[config.mk]
export PLATFORM = ihp-sg13g2
export DESIGN_NAME = stack_ctrl
export DESIGN_NICKNAME = d
export VERILOG_FILES = /design/src/rtl/stack_ctrl_pkg.sv /design/src/rtl/stack_ctrl.sv
export SDC_FILE = /design/constraint.sdc
export NUM_CORES = 1
export LEC_CHECK = 0
export BUFFER_PORTS_ARGS = -buffer_cell sg13g2_buf_2
export CAP_MARGIN = 5
export CELL_PAD_IN_SITES_DETAIL_PLACEMENT = 0
export CELL_PAD_IN_SITES_GLOBAL_PLACEMENT = 2
export CORE_UTILIZATION = 30
export DETAILED_ROUTE_END_ITERATION = 6
export PLACE_DENSITY = 0.73
export SYNTH_ARGS = -nofsm -noshare
export SYNTH_HDL_FRONTEND = slang
export SYNTH_SLANG_ARGS = --single-unit
[constraint.sdc]
create_clock -name clock -period 1.3 [get_ports clock]
set_input_delay 0 -clock clock [delete_from_list [all_inputs] [get_ports clock]]
set_output_delay 0 -clock clock [all_outputs]
set_load 0.05 [all_outputs]
[src/rtl/stack_ctrl_pkg.sv]
// Shared encodings for the stack-access sequencer and the external stack-pointer block.
package stack_ctrl_pkg;

    localparam int unsigned OP_W = 2;
    localparam int unsigned SRC_W = 2;
    localparam int unsigned ST_W = 3;

    localparam logic [OP_W-1:0] OP_NOP  = 2'b00;
    localparam logic [OP_W-1:0] OP_PUSH = 2'b01;
    localparam logic [OP_W-1:0] OP_POP  = 2'b10;
    localparam logic [OP_W-1:0] OP_PEEK = 2'b11;

    localparam logic [SRC_W-1:0] SP_HOLD = 2'b00;
    localparam logic [SRC_W-1:0] SP_INC  = 2'b01;
    localparam logic [SRC_W-1:0] SP_DEC  = 2'b10;

    localparam logic [ST_W-1:0] ST_IDLE     = 3'd0;
    localparam logic [ST_W-1:0] ST_PUSH_MEM = 3'd1;
    localparam logic [ST_W-1:0] ST_SP_INC   = 3'd2;
    localparam logic [ST_W-1:0] ST_SP_DEC   = 3'd3;
    localparam logic [ST_W-1:0] ST_RD_MEM   = 3'd4;
    localparam logic [ST_W-1:0] ST_RESP     = 3'd5;

    function automatic logic st_mem_req(input logic [ST_W-1:0] st);
        return (st == ST_PUSH_MEM) || (st == ST_RD_MEM);
    endfunction

endpackage

[src/rtl/stack_ctrl.sv]
// Push/pop/peek sequencer: issues the data-memory access and steps the external stack pointer.
// Every output is registered from the next state so it is glitch-free toward memory and the pointer block.
module stack_ctrl
    import stack_ctrl_pkg::*;
#(
    parameter int unsigned       DATA_W   = 16,
    parameter logic [DATA_W-1:0] SP_BASE  = DATA_W'(16'h0000),
    parameter logic [DATA_W-1:0] SP_LIMIT = DATA_W'(16'h00FF)
) (
    input  logic              clock,
    input  logic              reset,
    input  logic              cmd_valid,
    output logic              cmd_ready,
    input  logic [1:0]        cmd_op,
    input  logic [DATA_W-1:0] cmd_wdata,
    output logic              rsp_valid,
    output logic [DATA_W-1:0] rsp_rdata,
    output logic              rsp_err,
    output logic              err_overflow,
    output logic              err_underflow,
    input  logic              err_clear,
    input  logic [DATA_W-1:0] spCur,
    output logic [1:0]        spSrc,
    output logic              spWrite,
    output logic              mem_req,
    output logic              mem_we,
    output logic [DATA_W-1:0] mem_addr,
    output logic [DATA_W-1:0] mem_wdata,
    input  logic              mem_ack,
    input  logic [DATA_W-1:0] mem_rdata
);

    logic [ST_W-1:0]   r_state;
    logic              r_cmd_ready;
    logic              r_rsp_valid;
    logic              r_rsp_err;
    logic [DATA_W-1:0] r_rsp_rdata;
    logic              r_err_overflow;
    logic              r_err_underflow;
    logic [1:0]        r_sp_src;
    logic              r_sp_write;
    logic              r_mem_req;
    logic              r_mem_we;
    logic [DATA_W-1:0] r_mem_addr;
    logic [DATA_W-1:0] r_mem_wdata;

    logic [ST_W-1:0]   w_state_nxt;
    logic              w_rsp_err_nxt;
    logic [DATA_W-1:0] w_rsp_rdata_nxt;
    logic [DATA_W-1:0] w_mem_addr_nxt;
    logic [DATA_W-1:0] w_mem_wdata_nxt;
    logic              w_ovf_set;
    logic              w_unf_set;
    logic [DATA_W-1:0] w_sp_minus1;

    // Modulo arithmetic; only issued when the stack is non-empty.
    assign w_sp_minus1 = spCur - DATA_W'(1);

    // Next-state and next-output decode.
    always_comb begin
        w_state_nxt     = r_state;
        w_rsp_err_nxt   = 1'b0;
        w_rsp_rdata_nxt = r_rsp_rdata;
        w_mem_addr_nxt  = r_mem_addr;
        w_mem_wdata_nxt = r_mem_wdata;
        w_ovf_set       = 1'b0;
        w_unf_set       = 1'b0;
        case (r_state)
            ST_IDLE: begin
                if (cmd_valid && r_cmd_ready) begin
                    case (cmd_op)
                        OP_PUSH: begin
                            if (spCur == SP_LIMIT) begin
                                w_state_nxt   = ST_RESP;
                                w_rsp_err_nxt = 1'b1;
                                w_ovf_set     = 1'b1;
                            end else begin
                                w_state_nxt     = ST_PUSH_MEM;
                                w_mem_addr_nxt  = spCur;
                                w_mem_wdata_nxt = cmd_wdata;
                            end
                        end
                        OP_POP: begin
                            if (spCur == SP_BASE) begin
                                w_state_nxt   = ST_RESP;
                                w_rsp_err_nxt = 1'b1;
                                w_unf_set     = 1'b1;
                            end else begin
                                w_state_nxt = ST_SP_DEC;
                            end
                        end
                        OP_PEEK: begin
                            if (spCur == SP_BASE) begin
                                w_state_nxt   = ST_RESP;
                                w_rsp_err_nxt = 1'b1;
                                w_unf_set     = 1'b1;
                            end else begin
                                w_state_nxt    = ST_RD_MEM;
                                w_mem_addr_nxt = w_sp_minus1;
                            end
                        end
                        default: w_state_nxt = ST_RESP;
                    endcase
                end
            end
            ST_PUSH_MEM: if (mem_ack) w_state_nxt = ST_SP_INC;
            ST_SP_INC:   w_state_nxt = ST_RESP;
            ST_SP_DEC: begin
                // The pointer block decrements on this same edge, so spCur-1 is the updated value.
                w_state_nxt    = ST_RD_MEM;
                w_mem_addr_nxt = w_sp_minus1;
            end
            ST_RD_MEM: begin
                if (mem_ack) begin
                    w_state_nxt     = ST_RESP;
                    w_rsp_rdata_nxt = mem_rdata;
                end
            end
            ST_RESP: w_state_nxt = ST_IDLE;
            default: w_state_nxt = ST_IDLE;
        endcase
    end

    // State and registered outputs; sticky error set has priority over clear.
    always_ff @(posedge clock or posedge reset) begin
        if (reset) begin
            r_state         <= ST_IDLE;
            r_cmd_ready     <= 1'b1;
            r_rsp_valid     <= 1'b0;
            r_rsp_err       <= 1'b0;
            r_rsp_rdata     <= '0;
            r_err_overflow  <= 1'b0;
            r_err_underflow <= 1'b0;
            r_sp_src        <= SP_HOLD;
            r_sp_write      <= 1'b0;
            r_mem_req       <= 1'b0;
            r_mem_we        <= 1'b0;
            r_mem_addr      <= '0;
            r_mem_wdata     <= '0;
        end else begin
            r_state         <= w_state_nxt;
            r_cmd_ready     <= (w_state_nxt == ST_IDLE);
            r_rsp_valid     <= (w_state_nxt == ST_RESP);
            r_rsp_err       <= w_rsp_err_nxt;
            r_rsp_rdata     <= w_rsp_rdata_nxt;
            r_err_overflow  <= w_ovf_set | (r_err_overflow & ~err_clear);
            r_err_underflow <= w_unf_set | (r_err_underflow & ~err_clear);
            r_sp_src        <= (w_state_nxt == ST_SP_INC) ? SP_INC :
                               (w_state_nxt == ST_SP_DEC) ? SP_DEC : SP_HOLD;
            r_sp_write      <= (w_state_nxt == ST_SP_INC) || (w_state_nxt == ST_SP_DEC);
            r_mem_req       <= st_mem_req(w_state_nxt);
            r_mem_we        <= (w_state_nxt == ST_PUSH_MEM);
            r_mem_addr      <= w_mem_addr_nxt;
            r_mem_wdata     <= w_mem_wdata_nxt;
        end
    end

    assign cmd_ready     = r_cmd_ready;
    assign rsp_valid     = r_rsp_valid;
    assign rsp_err       = r_rsp_err;
    assign rsp_rdata     = r_rsp_rdata;
    assign err_overflow  = r_err_overflow;
    assign err_underflow = r_err_underflow;
    assign spSrc         = r_sp_src;
    assign spWrite       = r_sp_write;
    assign mem_req       = r_mem_req;
    assign mem_we        = r_mem_we;
    assign mem_addr      = r_mem_addr;
    assign mem_wdata     = r_mem_wdata;

endmodule

[ihp-sg13g2_excerpts/config.mk]
# From ihp-sg13g2/config.mk (excerpt)
# A value set with ?= is a default, which the design's own settings replace.
export DONT_USE_CELLS += \
sg13g2_lgcp_1 \
sg13g2_sighold \
sg13g2_slgcp_1 \
sg13g2_dfrbp_2
export IO_PLACER_V ?= Metal2
export IO_PLACER_H ?= Metal3
export CORE_MARGIN ?= 17.5
export PLACE_DENSITY ?= 0.65
export MIN_ROUTING_LAYER    ?= Metal2
export MAX_ROUTING_LAYER    ?= Metal5
[ihp-sg13g2_excerpts/tech.lef]
# From ihp-sg13g2/lef/sg13g2_tech.lef (excerpt)
LAYER Metal2
  TYPE ROUTING ;
  DIRECTION VERTICAL ;
  PITCH 0.48 ;
  WIDTH 0.20 ;
END Metal2
LAYER Metal3
  TYPE ROUTING ;
  DIRECTION HORIZONTAL ;
  PITCH 0.42 ;
  WIDTH 0.20 ;
END Metal3
LAYER Metal4
  TYPE ROUTING ;
  DIRECTION VERTICAL ;
  PITCH 0.48 ;
  WIDTH 0.20 ;
END Metal4
LAYER Metal5
  TYPE ROUTING ;
  DIRECTION HORIZONTAL ;
  PITCH 0.42 ;
  WIDTH 0.20 ;
END Metal5
# From ihp-sg13g2/lef/sg13g2_stdcell.lef (excerpt)
SITE CoreSite
  CLASS CORE ;
  SIZE 0.48 BY 3.78 ;
END CoreSite
[ihp-sg13g2_excerpts/setRC.tcl]
# From ihp-sg13g2/setRC.tcl (excerpt)
# Resistance in kohm and capacitance in pF, per um of wire. Final timing uses extracted values instead.
set_layer_rc -layer Metal2 -resistance 2.53519E-03 -capacitance 1.69121E-04
set_layer_rc -layer Metal3 -resistance 1.54329E-03 -capacitance 1.82832E-04
set_layer_rc -layer Metal4 -resistance 6.31424E-04 -capacitance 1.66454E-04
set_layer_rc -layer Metal5 -resistance 6.84051E-04 -capacitance 8.57431E-05
set_wire_rc -signal -resistance 2.07259E-03 -capacitance 1.73072E-04
set_wire_rc -clock -resistance 2.48603E-03 -capacitance 1.44812E-04
[ihp-sg13g2_excerpts/cells.lib]
/* Parts of the Liberty data used for synthesis and timing (excerpt, values as in the source). It
   holds, for a selection of cell families, the type with the most total area after synthesis. Some
   cells of the worst setup path after synthesis are included. Delay tables are given for some arcs
   of that path, cut to the rows and columns near its slews and loads. Where several tables fit an
   arc's edges, the slowest sets its delay; tables that set no delay on this path are left out.
   Everything else is left out. */
/* ihp-sg13g2/lib/sg13g2_stdcell_typ_1p20V_25C.lib */
library (sg13g2_stdcell_typ_1p20V_25C) {
  delay_model : table_lookup;
  capacitive_load_unit (1,pf);
  leakage_power_unit : "1pW";
  time_unit : "1ns";
  voltage_unit : "1V";
  input_threshold_pct_fall : 50;
  input_threshold_pct_rise : 50;
  nom_temperature : 25;
  nom_voltage : 1.2;
  output_threshold_pct_fall : 50;
  output_threshold_pct_rise : 50;
  slew_lower_threshold_pct_fall : 20;
  slew_lower_threshold_pct_rise : 20;
  slew_upper_threshold_pct_fall : 80;
  slew_upper_threshold_pct_rise : 80;
  operating_conditions (sg13g2_stdcell_typ_1p20V_25C) {
    process : 1;
    temperature : 25;
    voltage : 1.2;
  }
  lu_table_template (TIMING_DELAY_7x7ds1) {
    variable_1 : input_net_transition;
    variable_2 : total_output_net_capacitance;
  }
  cell (sg13g2_and4_1) {
    area : 14.5152;
    pin (X) {
      direction : "output";
      function : "(A*B*C*D)";
      timing () {
        related_pin : "D";
        timing_sense : positive_unate;
        timing_type : combinational;
        cell_rise (TIMING_DELAY_7x7ds1) {
          index_1 ("0.0966, 0.174");
          index_2 ("0.001, 0.0234");
          values ( \
            "0.167619, 0.250848", \
            "0.188147, 0.272422" \
          );
        }
      }
    }
    pin (A) {
      direction : "input";
      capacitance : 0.00236977;
      rise_capacitance : 0.0023564;
      fall_capacitance : 0.00238314;
    }
    pin (B) {
      direction : "input";
      capacitance : 0.00249579;
      rise_capacitance : 0.00253026;
      fall_capacitance : 0.00246131;
    }
    pin (C) {
      direction : "input";
      capacitance : 0.00249119;
      rise_capacitance : 0.00253497;
      fall_capacitance : 0.00244741;
    }
    pin (D) {
      direction : "input";
      capacitance : 0.00249915;
      rise_capacitance : 0.00255237;
      fall_capacitance : 0.00244592;
    }
  }
  cell (sg13g2_buf_8) {
    area : 23.5872;
    pin (X) {
      direction : "output";
      function : "A";
      timing () {
        related_pin : "A";
        timing_sense : positive_unate;
        timing_type : combinational;
        cell_rise (TIMING_DELAY_7x7ds1) {
          index_1 ("0.0186, 0.0966, 0.174, 0.3294");
          index_2 ("0.001, 0.1872");
          values ( \
            "0.0558704, 0.128711", \
            "0.0936785, 0.167695", \
            "0.118276, 0.194256", \
            "0.153844, 0.234287" \
          );
        }
      }
    }
    pin (A) {
      direction : "input";
      capacitance : 0.00856578;
      rise_capacitance : 0.00870885;
      fall_capacitance : 0.00842272;
    }
  }
  cell (sg13g2_dfrbpq_1) {
    area : 48.9888;
    cell_leakage_power : 510.516;
    pin (Q) {
      direction : "output";
      function : "IQ";
    }
    pin (CLK) {
      direction : "input";
      capacitance : 0.00276968;
      rise_capacitance : 0.00296935;
      fall_capacitance : 0.00253673;
    }
    pin (D) {
      direction : "input";
      capacitance : 0.00141962;
      rise_capacitance : 0.00140953;
      fall_capacitance : 0.00142972;
    }
    pin (RESET_B) {
      direction : "input";
      capacitance : 0.00508666;
      rise_capacitance : 0.00509659;
      fall_capacitance : 0.00507838;
    }
    ff (IQ,IQN) {
      clear : "RESET_B'";
      clocked_on : "CLK";
      next_state : "D";
    }
  }
  cell (sg13g2_mux2_1) {
    area : 18.144;
    cell_leakage_power : 246.339;
    pin (X) {
      direction : "output";
      function : "(!S*A0)+(S*A1)";
      timing () {
        related_pin : "S";
        timing_sense : negative_unate;
        timing_type : combinational;
        when : "(A0 * !A1)";
        cell_fall (TIMING_DELAY_7x7ds1) {
          index_1 ("0.0966, 0.174, 0.3294, 0.6408");
          index_2 ("0.001, 0.0234");
          values ( \
            "0.171992, 0.237997", \
            "0.193266, 0.259153", \
            "0.223782, 0.289763", \
            "0.268417, 0.334422" \
          );
        }
      }
    }
    pin (A0) {
      direction : "input";
      capacitance : 0.00278055;
      rise_capacitance : 0.00282301;
      fall_capacitance : 0.00273808;
    }
    pin (A1) {
      direction : "input";
      capacitance : 0.00288461;
      rise_capacitance : 0.0029269;
      fall_capacitance : 0.00284232;
    }
    pin (S) {
      direction : "input";
      capacitance : 0.00505031;
      rise_capacitance : 0.00509659;
      fall_capacitance : 0.00500403;
    }
  }
  cell (sg13g2_nand2_1) {
    area : 7.2576;
    pin (Y) {
      direction : "output";
      function : "!(A*B)";
      timing () {
        related_pin : "B";
        timing_sense : negative_unate;
        timing_type : combinational;
        cell_fall (TIMING_DELAY_7x7ds1) {
          index_1 ("0.0186, 0.0966");
          index_2 ("0.001, 0.0234");
          values ( \
            "0.0350609, 0.128175", \
            "0.0596944, 0.16506" \
          );
        }
      }
    }
    pin (A) {
      direction : "input";
      capacitance : 0.00288593;
      rise_capacitance : 0.00292764;
      fall_capacitance : 0.00284422;
    }
    pin (B) {
      direction : "input";
      capacitance : 0.00297812;
      rise_capacitance : 0.00309603;
      fall_capacitance : 0.0028602;
    }
  }
  cell (sg13g2_nor3_1) {
    area : 9.072;
    pin (Y) {
      direction : "output";
      function : "!(A+B+C)";
      timing () {
        related_pin : "C";
        timing_sense : negative_unate;
        timing_type : combinational;
        cell_rise (TIMING_DELAY_7x7ds1) {
          index_1 ("0.0186, 0.0966, 0.174");
          index_2 ("0.001, 0.0234, 0.039");
          values ( \
            "0.05497, 0.255903, 0.392517", \
            "0.079928, 0.28532, 0.42247", \
            "0.0963977, 0.315647, 0.452484" \
          );
        }
      }
    }
    pin (A) {
      direction : "input";
      capacitance : 0.00301098;
      rise_capacitance : 0.00297013;
      fall_capacitance : 0.00305182;
    }
    pin (B) {
      direction : "input";
      capacitance : 0.00302226;
      rise_capacitance : 0.00301265;
      fall_capacitance : 0.00303188;
    }
    pin (C) {
      direction : "input";
      capacitance : 0.00289876;
      rise_capacitance : 0.00297618;
      fall_capacitance : 0.00282134;
    }
  }
  cell (sg13g2_xor2_1) {
    area : 14.5152;
    cell_leakage_power : 184.817;
    pin (X) {
      direction : "output";
      function : "(A^B)";
    }
    pin (A) {
      direction : "input";
      capacitance : 0.00574527;
      rise_capacitance : 0.00581365;
      fall_capacitance : 0.00567688;
    }
    pin (B) {
      direction : "input";
      capacitance : 0.00513561;
      rise_capacitance : 0.00521677;
      fall_capacitance : 0.00505445;
    }
  }
}
# --- Cells and area after synthesis, for the excerpt's cell types ---
synth_cells_by_type:
  columns: ["lib_cell", "count", "total_area_um2"]
  rows:
  - ["dfrbpq_1", 60, 2939.3]
  - ["mux2_1", 42, 762.0]
  - ["xor2_1", 11, 159.7]
  - ["nor3_1", 8, 72.6]
  - ["buf_8", 2, 47.2]
  - ["nand2_1", 6, 43.5]
  - ["and4_1", 2, 29.0]
  - ["types not in the excerpt (23)", 77, 803.7]
  - ["all cells", 208, 4857.1]

# --- Worst setup path after synthesis, arc by arc ---
# OpenSTA, ideal clock, no wires.
synth_launch:
  path_type: "register to register"
  launch_clock_arrival_ns: 0.0000
synth_path_arcs:
  columns: ["lib_cell", "pins", "edges", "in_slew_ns", "fanout", "output_load_pF", "cell_delay_ns", "t_out_ns"]
  rows:
  - ["dfrbpq_1", "CLK -> Q", "rise -> fall", 0.0000, 9, 0.0730, 0.3099, 0.3099]
  - ["nor2_1", "A -> Y", "fall -> rise", 0.2264, 3, 0.0082, 0.1366, 0.4465]
  - ["and4_1", "D -> X", "rise -> rise", 0.1078, 4, 0.0123, 0.2126, 0.6591]
  - ["nand2_1", "B -> Y", "rise -> fall", 0.0780, 3, 0.0085, 0.0880, 0.7471]
  - ["nor3_1", "C -> Y", "fall -> rise", 0.0649, 1, 0.0087, 0.1398, 0.8870]
  - ["buf_8", "A -> X", "rise -> rise", 0.1512, 8, 0.0386, 0.1263, 1.0132]
  - ["buf_1", "A -> X", "rise -> rise", 0.0383, 10, 0.0510, 0.2008, 1.2140]
  - ["mux2_1", "S -> X", "rise -> fall", 0.2149, 1, 0.0014, 0.2026, 1.4166]
synth_capture:
  arrival_time_ns: 1.4166
  required_ns: 1.1766
  slack_ns: -0.2400

==> run summary <==
Failing checks = max-fanout violations
Final max-slew violation count = 0
HP Class = input pin to register
Final Skew = 0.00608 ns
# diodes = 0
Final core utilization = 47.2%
Vias = 2245
R2R Setup Slk = 0.07 ns
CTS sink count = 60
# H-tree levels = 4
Metal4 Usage GRT = 0%
Tcrit/Tclk final = 95.0%
Register-to-Register Path Depth = 7
GR Util Metal3 = 10.7%
Largest net degree at the start of global routing = 17
Hold_sp = spCur[9]
Max-Cap Viols = 0
CP Launch Type = input pin
Post-Layout Cell Count = 424
Initial antenna violation count = 0
Ratio of cells with drive above 1 in the final layout = 37.5%
Leakage = 584 nW
Final Hold Violating Endpoints = 0
Setup TNS = 0 ns
Port Buffers = 112
Peak Freq = 809 MHz
CP endpoint kind = register
Syn Std Cell Area = 0.00486 sq mm
Crit Path Max Fanout = 8
Worst EP arrival = 1.44 ns
Hold Crit Endpoint = mem_addr[10]$_DFFE_PP0P_
Vias in the first global route = 2542
WL per Instance = 26.4 um
Via density = 5.29
Die Height = 162 um
Final Wtd Congestion = 0.521
Synth Instances = 208
Core area = 0.0158 sq mm
Nets = 477
P per Cell Area = 1130 mW/mm^2
Die width = 162 um
Global-route wire length before repair = 16900 um
# Taps = 0
Terminus of the critical flop-to-flop path = mem_wdata[4]$_DFFE_PP0P_
CTS Root Cell = buf_4
Worst ir drop on vdd = 12.0 mV
Syn nets = 263
Final ANT Viol Nets = 0
Final setup viols = 0
DRC violations left = 0
Seq/Total Area, Yosys = 60.5%
Initial Util = 30.7%
CP Data Required Time = 1.51 ns
Reg2Reg Launch Point = r_state[0]$_DFF_PP0_
CTS tree = done
Worst hold slack = 0.0170 ns
Final Critical Period = 1.24 ns
Die ar. = 0.0263 sq mm
DRT Pass-1 Iters = 4
Routed wl Metal3 = 5530 um
Placed cell count = 345
DRT iter0 DRCs = 97
Worst Setup Path Type = input pin to register
Gr usage total = 5.87%
Synth Register Bits = 60
Slew Limit Headroom = 91.3%
Hold path cells = 4
I/O pin total = 113
Worst Max-Slew Pin Slew = 0.217 ns
Clock transition at path regs = 0.03 ns
Metal4 Routed Length = 53 um
Row Count = 33
Clock latency on the worst-skew pair = 0.33 ns
Ys Warns = 1
Gr busiest metal = Metal2
Syn Area/Cell = 23.4 sq um
Top_reg_cell synth = dfrbpq_1
Power Total = 8.41 mW
Area Overhead vs Synth = 53.7%
Outcome = finished with violations
Final wirelength = 11200 um
Global-route track usage on Metal2 = 13.0%
Max-fanout violation count = 1
Clock buffer depth = 2
TritonCTS buffer count = 17
Post-DP HPWL = 8400 um
Metal2 wire length = 5600 um
Gr ovfl total = 0
Synth cell types = 30
-- cell usage after synthesis, types with 2 or more instances --
| cell | number | area, sq um |
|---|---|---|
| mux2_2 | 6 | 120 |
| or2_2 | 2 | 21.8 |
| mux2_1 | 42 | 762 |
| nand2_1 | 6 | 43.5 |
| nor4_1 | 3 | 32.7 |
| nand3_1 | 3 | 27.2 |
| a21oi_1 | 4 | 36.3 |
| buf_8 | 2 | 47.2 |
| nor2_1 | 10 | 72.6 |
| a22oi_1 | 2 | 21.7 |
| xor2_1 | 11 | 160 |
| nor3_1 | 8 | 72.6 |
| buf_1 | 3 | 21.8 |
| and2_1 | 2 | 18.1 |
| nand2b_1 | 2 | 18.1 |
| dfrbpq_1 | 60 | 2940 |
| or2_1 | 4 | 36.3 |
| nand3b_1 | 3 | 38.1 |
| xnor2_1 | 4 | 58.1 |
| inv_1 | 9 | 49.0 |
| and4_1 | 2 | 29.0 |
| or4_1 | 2 | 29.0 |
| nor2b_1 | 7 | 63.5 |
| o21ai_1 | 5 | 45.4 |
-- worst max-delay path: stages --
cell,delay [ns]
dlygate4sd3_1,0.36
buf_2,0.09
nor4_2,0.18
nand4_1,0.18
inv_1,0.09
nor3_2,0.06
nor3_2,0.16
buf_8,0.13
mux2_2,0.17
-- cells by family after synthesis --
group | after synthesis | synth area share (%)
mux | 48 | 18.2
compound gates | 12 | 2.43
xor+xnor | 15 | 4.48
flops | 60 | 60.5
buf+inv | 14 | 2.43
simple gates | 59 | 12.0
-- where the power goes --
group / switching [mW] / internal, mW / total [mW]
registers: 0.259 / 3.63 / 3.89
clock network: 0.516 / 0.933 / 1.45
logic: 1.90 / 1.17 / 3.07
-- per-layer routing --
layer / part of all wire, % / vias up
Metal1: - / 1213
Metal2: 50 / 1022
Metal3: 49 / 10
Metal4: 0.47 / 0
Metal5: 0 / -
-- timing repair --
item,CTS,global route
endpoints found under the hold margin,55,3
hold buffers,54,1
gates resized for setup,0,14
setup endpoints to repair,0,32
setup buffers,0,7
-- how the worst max path moves through the flow --
stage,startpoint,to,slack (ns)
detailed placement,spCur[2],mem_addr[4]$_DFFE_PP0P_,-0.01
finish,spCur[15],mem_addr[11]$_DFFE_PP0P_,0.06
floorplan,r_state[1]$_DFF_PP0_,mem_addr[0]$_DFFE_PP0P_,-0.13
global placement,spCur[2],mem_addr[4]$_DFFE_PP0P_,0.04
CTS,spCur[12],mem_addr[1]$_DFFE_PP0P_,0.009
global route,spCur[15],mem_addr[10]$_DFFE_PP0P_,-0.008
-- placed cells by master (no fill, tap or decap), types with 2 or more instances in the layout --
cell / count
buf_2: 116
dfrbpq_1: 59
dlygate4sd3_1: 53
mux2_1: 42
buf_1: 23
buf_8: 19
inv_1: 12
xor2_1: 11
nor2_1: 9
nor3_1: 7
nor2b_1: 6
mux2_2: 6
o21ai_1: 5
nand2_1: 4
or2_1: 4
a21oi_1: 4
xnor2_1: 4
buf_4: 4
nand3_1: 3
nand3b_1: 3
nor4_2: 2
nand2_2: 2
or4_1: 2
or2_2: 2
and4_1: 2
and2_1: 2
nand2b_1: 2
a22oi_1: 2
nor4_1: 2
nor3_2: 2
dlygate4sd2_1: 2
-- per-stage QoR --
step	setup slack, ns	area, sq um
final	0.0644	7470
after global routing	-0.00836	7470
after CTS	0.00947	7380
after detailed placement	-0.0111	6080
after global placement	0.0350	6080
after floorplan	-0.126	4870
-- registers in the layout, indices dropped and copies added, names as in the netlist --
signal         count
cmd_ready          1
err_overflow       1
err_underflow      1
mem_addr          16
mem_req            1
mem_wdata         16
mem_we             1
r_state            3
rsp_err            1
rsp_rdata         16
rsp_valid          1
spSrc              2
-- layout make-up --
cell class                 count  area [sq um]
fill                         910          8340
sequential                    60          2940
timing repair buffer         200          2230
multi-input combinational    134          1830
clock buffer                  17           392
inverter                       9          50.8
clock inverter                 4          21.8
Power figures use the tool's default switching activity.
